### src/rtl/image_zero_sub.sv
// Input zero-point subtraction stage: unsigned 8-bit lanes minus the latched frame
// zero point, registered into S1 and buffered by a 3-entry fall-through FIFO.
`ifndef PICTURE_NUM
`define PICTURE_NUM 2
`endif
`ifndef WIDTH_DATA
`define WIDTH_DATA 8
`endif

module image_zero_sub #(
  parameter int CHANNEL_IN_NUM = 8,
  localparam int N  = `PICTURE_NUM * CHANNEL_IN_NUM,
  localparam int DW = `WIDTH_DATA,
  localparam int OW = `WIDTH_DATA + 1
) (
  input  logic            clk,
  input  logic            rst,
  input  logic            start,
  input  logic [7:0]      zero_data_in,
  input  logic [15:0]     beat_num,
  input  logic [N*DW-1:0] data_in,
  input  logic            in_valid,
  output logic            in_ready,
  output logic [N*OW-1:0] data_out,
  output logic            out_valid,
  input  logic            out_ready,
  output logic            out_last,
  output logic            busy,
  output logic            done
);

  localparam int EW = N*OW + 1;

  typedef enum logic [1:0] {IDLE = 2'd0, RUN = 2'd1, DRAIN = 2'd2, DONE = 2'd3} state_t;

  state_t          state_r, state_s;
  logic            busy_r, done_r;
  logic [7:0]      zp_r;
  logic [15:0]     beats_left_r;
  logic [N*OW-1:0] sub_s, s1_data_r;
  logic            s1_valid_r, s1_last_r;
  logic [EW-1:0]   mem_r [3];
  logic [1:0]      wr_ptr_r, rd_ptr_r, count_r;
  logic            in_ready_s, in_hs_s, push_s, pop_s;

  function automatic logic [1:0] ptr_inc(input logic [1:0] p);
    return (p == 2'd2) ? 2'd0 : p + 2'd1;
  endfunction

  // Per-lane 9-bit two's complement subtraction; range -255..255 needs no saturation
  always_comb begin
    sub_s = {(N*OW){1'b0}};
    for (int k = 0; k < N; k++) begin
      sub_s[k*OW +: OW] = {1'b0, data_in[k*DW +: DW]} - {1'b0, zp_r};
    end
  end

  // Handshakes; the credit check counts the beat still sitting in S1
  always_comb begin
    in_ready_s = (state_r == RUN) && (beats_left_r != 16'd0) &&
                 (({1'b0, count_r} + {2'b00, s1_valid_r}) < 3'd3);
    in_hs_s    = in_valid && in_ready_s;
    push_s     = s1_valid_r;
    pop_s      = (count_r != 2'd0) && out_ready;
  end

  // Next-state logic
  always_comb begin
    state_s = state_r;
    case (state_r)
      IDLE: begin
        if (start) begin
          state_s = (beat_num == 16'd0) ? DONE : RUN;
        end else begin
          state_s = IDLE;
        end
      end
      RUN: begin
        if (in_hs_s && (beats_left_r == 16'd1)) begin
          state_s = DRAIN;
        end else begin
          state_s = RUN;
        end
      end
      DRAIN: begin
        if (!s1_valid_r && (count_r == 2'd0)) begin
          state_s = DONE;
        end else begin
          state_s = DRAIN;
        end
      end
      DONE:    state_s = IDLE;
      default: state_s = IDLE;
    endcase
  end

  // State register, frame parameters and beat counter
  always_ff @(posedge clk or posedge rst) begin
    if (rst) begin
      state_r      <= IDLE;
      busy_r       <= 1'b0;
      done_r       <= 1'b0;
      zp_r         <= 8'd0;
      beats_left_r <= 16'd0;
    end else begin
      state_r <= state_s;
      busy_r  <= (state_s != IDLE);
      done_r  <= (state_s == DONE);
      if ((state_r == IDLE) && start) begin
        zp_r         <= zero_data_in;
        beats_left_r <= beat_num;
      end else if (in_hs_s) begin
        beats_left_r <= beats_left_r - 16'd1;
      end
    end
  end

  // S1 pipeline register
  always_ff @(posedge clk or posedge rst) begin
    if (rst) begin
      s1_valid_r <= 1'b0;
      s1_data_r  <= {(N*OW){1'b0}};
      s1_last_r  <= 1'b0;
    end else begin
      s1_valid_r <= in_hs_s;
      if (in_hs_s) begin
        s1_data_r <= sub_s;
        s1_last_r <= (beats_left_r == 16'd1);
      end
    end
  end

  // Circular FIFO; storage is cleared on reset so the head reads zero
  always_ff @(posedge clk or posedge rst) begin
    if (rst) begin
      for (int i = 0; i < 3; i++) begin
        mem_r[i] <= {EW{1'b0}};
      end
      wr_ptr_r <= 2'd0;
      rd_ptr_r <= 2'd0;
      count_r  <= 2'd0;
    end else begin
      if (push_s) begin
        mem_r[wr_ptr_r] <= {s1_last_r, s1_data_r};
        wr_ptr_r        <= ptr_inc(wr_ptr_r);
      end
      if (pop_s) begin
        rd_ptr_r <= ptr_inc(rd_ptr_r);
      end
      case ({push_s, pop_s})
        2'b10:   count_r <= count_r + 2'd1;
        2'b01:   count_r <= count_r - 2'd1;
        default: count_r <= count_r;
      endcase
    end
  end

  assign in_ready  = in_ready_s;
  assign data_out  = mem_r[rd_ptr_r][N*OW-1:0];
  assign out_last  = mem_r[rd_ptr_r][N*OW];
  assign out_valid = (count_r != 2'd0);
  assign busy      = busy_r;
  assign done      = done_r;

endmodule

### config.mk
export PLATFORM = ihp-sg13g2
export DESIGN_NAME = image_zero_sub
export DESIGN_NICKNAME = d
export VERILOG_FILES = /design/src/rtl/image_zero_sub.sv
export SDC_FILE = /design/constraint.sdc
export NUM_CORES = 2
export LEC_CHECK = 0
export BUFFER_PORTS_ARGS = -buffer_cell sg13g2_buf_1
export CAP_MARGIN = 25
export CORE_UTILIZATION = 40
export DETAILED_ROUTE_END_ITERATION = 16
export PLACE_DENSITY = 0.56
export SETUP_SLACK_MARGIN = 0.5
export SLEW_MARGIN = 25
export SYNTH_ARGS = -nofsm -noshare
export SYNTH_HDL_FRONTEND = slang
export SYNTH_SLANG_ARGS = --single-unit
export TNS_END_PERCENT = 50
### constraint.sdc
create_clock -name clk -period 16.9 [get_ports clk]
set_input_delay 3.38 -clock clk [delete_from_list [all_inputs] [get_ports clk]]
set_output_delay 3.38 -clock clk [all_outputs]
set_load 0.01 [all_outputs]
==> summary.txt <==
Status
  – Status: finished, violations left
  – Failing checks: fanout limit

Yosys
  – Area leader, netlist: dfrbpq_1
  – Mux share of post-synthesis cell area: 0.1477
  – Area of the mapped netlist: 56980 um2
  – Mean Syn Cell Area: 18.74 um2
  – Sequential share of the synthesized area: 0.5287
  – Post-Syn Nets: 3198
  – Synth unique cells: 38
  – Yosys reg bits: 615
  – Largest family of logic cells by synthesized area: multiplexers
  – Synth top area share: 0.5287
  – Simple-gate share of the synthesized area: 0.1316
  – Post-synthesis compound-gate area fraction: 0.1013
  – Cells after Synth: 3041
  – Dominant cells by area after synthesis: dfrbpq_1, mux2_1, o21ai_1, nand2_1, nor2b_1
  – Warnings, synthesis: 1
  – XOR/XNOR Fraction of Synth Area: 0.04560

Timing
  – Layout Skew: 0.01927 ns
  – Final Max Slew Viols: 0
  – Slew @ Worst Pin: 0.8779 ns
  – Max-fanout violation count: 1
  – Minimum clock period: 5.837 ns
  – Peak Freq: 0.1713 GHz
  – RSZ-0062 raised after global routing: no
  – Final Hold Vio Count: 0
  – Setup Viol. Count Final: 0
  – Final period utilization: 0.3454
  – Total negative slack: 0 ns
  – Worst slew margin: 0.6499

Setup path
  – Crit-path max FO: 8
  – Reg2reg end: s1_data_r[92]
  – Critical path capture point type: output pin
  – Worst Reg-to-Reg Cells: 15
  – Critical path type: register to output pin
  – CP Capture Point: data_out[105]
  – CP Data Required Time: 13.52 ns
  – R2R Setup Slk: 13.98 ns
  – Setup crit start kind: register
  – Worst setup path start: rd_ptr_r[0]
  – CP arrival: 2.46 ns
  – Worst r2r src: beats_left_r[8]

Layout
  – Area grow syn2layout: 12.19%
  – Fin nets: 3727
  – Most common cell after layout, fill and taps aside: buf_1
  – Layout fillers: 8134
  – Most frequent cells in the layout: buf_1, dfrbpq_1, mux2_1, o21ai_1, nand2_1
  – Antenna Cells: 0
  – Post-Route Utilization: 0.4534
  – Fraction of layout cells with a size suffix above 1: 0.03303

Floorplanning
  – Chip height: 412.4 um
  – FP Rows: 99
  – Core Area: 141000 um2
  – Number of placed I/O pins: 306
  – Die area: 170100 um2
  – Initial core utilization: 0.4041
  – Num tapcells: 0
  – Die width: 412.4 um

Global routing
  – Number of global-route vias before repair: 24.56k
  – All-Layer GR Usage: 0.09511
  – Grt ovf: 0
  – Initial antenna violation count: 2
  – Pin count of the biggest net entering global routing: 17
  – First-pass GRT wire length: 188300 um

Clock network
  – Clock sink count: 615
  – Clk pin slew, worst setup/hold paths: 0.03 ns
  – CTS Buffer Depth: 3
  – TritonCTS clock tree: done
  – Clock Tree Root: buf_16
  – Hold buffer count at cts: 0
  – Worst-Skew Late Latency: 0.35 ns
  – CTS resizes: 0
  – Number of H-tree levels: 4
  – CTS buffer count: 94
  – # Post-CTS Setup Buffers: 0

Route
  – DR iter-0 viols: 1079
  – Number of detailed-route iterations in the first pass: 5
  – Final ANT Viol Nets: 0
  – Metal3 wire length: 59050 um
  – Residual DRC: 0
  – Via count: 23.08k
  – Wirelength, routed: 126700 um
  – Length of routed wiring on Metal2: 65780 um
  – Routed wire per std cell: 35.48 um
  – Vias per cell: 6.462
  – Metal4 wire len: 1862 um

Placement
  – Dpl hpwl: 100200 um
  – Port Buffers: 305
  – Final RePlAce weighted congestion: 0.5349

Pwr
  – Flop pwr share: 0.497
  – Clock share of power: 0.195
  – Logic gate share of total power: 0.309
  – Power per cell area: 102.5 nW/um2
  – Psw: 1814 uW
  – Sw frac: 0.2768
  – Lkg Pwr: 5.238 uW
  – Internal power: 4733 uW
  – VDD IR max: 1.346 mV

Min path
  – Hold WC Path Type: register to register

Flow run
  – Max-capacitance violation count: 0
==> critical path, stage by stage (launching register included) <==
cell      delay, ns
dfrbpq_1       0.22
buf_1          0.16
buf_1          0.19
buf_1          0.19
buf_1          0.19
buf_1          0.19
buf_1          0.17
buf_1          0.15
buf_1          0.14
buf_1          0.18
a21oi_1        0.10
o21ai_1        0.10
buf_1          0.12
==> per-layer routing <==
metal / vias to the layer above / share of wire / track usage
Metal1: 11850 / - / -
Metal4: 6 / 0.015 / 0.0006371
Metal3: 289 / 0.47 / 0.1609
Metal5: - / 0.00026 / 0
Metal2: 10940 / 0.52 / 0.2242
==> state kept, by name (all words and copies together) (netlist names) <==
signal / count
mem_r: 435
busy: 1
count_r: 2
wr_ptr_r: 2
rd_ptr_r: 2
push_s: 1
s1_data_r: 144
s1_last_r: 1
state_r: 2
beats_left_r: 16
done: 1
zp_r: 8
==> per-stage QoR <==
step	area (um2)	power, uW	setup slack [ns]	std cells	hold slack (ns)
floorplan	56980	4758	2.996	3041	0.2798
global placement	59520	5252	11.13	3474	0.2939
detailed placement	59520	5311	10.97	3474	0.3035
CTS	63930	6594	10.96	3572	0.3067
global route	63930	6895	10.73	3572	0.3192
finish	63930	6552	11.06	3572	0.3114
==> power groups by stage <==
stage	Clock, uW	Combinational, uW	Sequential [uW]
5_1_grt	1330	2250	3320
2_1_floorplan	0	1540	3210
3_5_place_dp	0	2040	3270
4_1_cts	1280	2050	3260
3_3_place_gp	0	2000	3250
6_report	1270	2020	3250
==> final cells by class <==
cell class | instances | area [um2] | area share
sequential | 615 | 30130 | 0.4713
inverter | 53 | 292.1 | 0.004570
multi-input combinational | 2143 | 24290 | 0.3800
clock inverter | 1 | 5.443 | 0.00008515
timing repair buffer | 663 | 4812 | 0.07527
clock buffer | 97 | 4400 | 0.06883
==> worst min path at each step <==
stage | cells past startpoint | to | slack (ns) | from
detailed placement | 2 | beats_left_r[15] | 0.30 | beats_left_r[15]
floorplan | 2 | beats_left_r[15] | 0.28 | beats_left_r[15]
global placement | 2 | s1_data_r[126] | 0.29 | s1_data_r[126]
finish | 1 | mem_r[380] | 0.31 | mem_r[380]
CTS | 1 | mem_r[219] | 0.31 | s1_data_r[74]
global route | 1 | mem_r[346] | 0.32 | mem_r[346]
==> kinds of logic (layout without fill, tap and decap cells) <==
logic type,after synthesis,count (layout)
buf+inv,283,814
compound gates,610,610
mux,464,464
simple gates,890,890
flops,615,615
xor+xnor,179,179
==> cells in the mapped netlist, drive strengths merged <==
cell type  instances
a21o              11
a21oi            202
a221oi            27
a22oi             10
and2              10
and3               1
and4               2
buf              230
dfrbpq           615
inv               53
mux2             464
nand2            340
nand2b           117
nand3             13
nand3b            10
nand4              3
nor2              78
nor2b            255
nor3              29
nor4               8
o21ai            360
or2               14
or3                8
or4                2
xnor2            137
xor2              42
No activity file was read; power rests on OpenSTA's default activity.
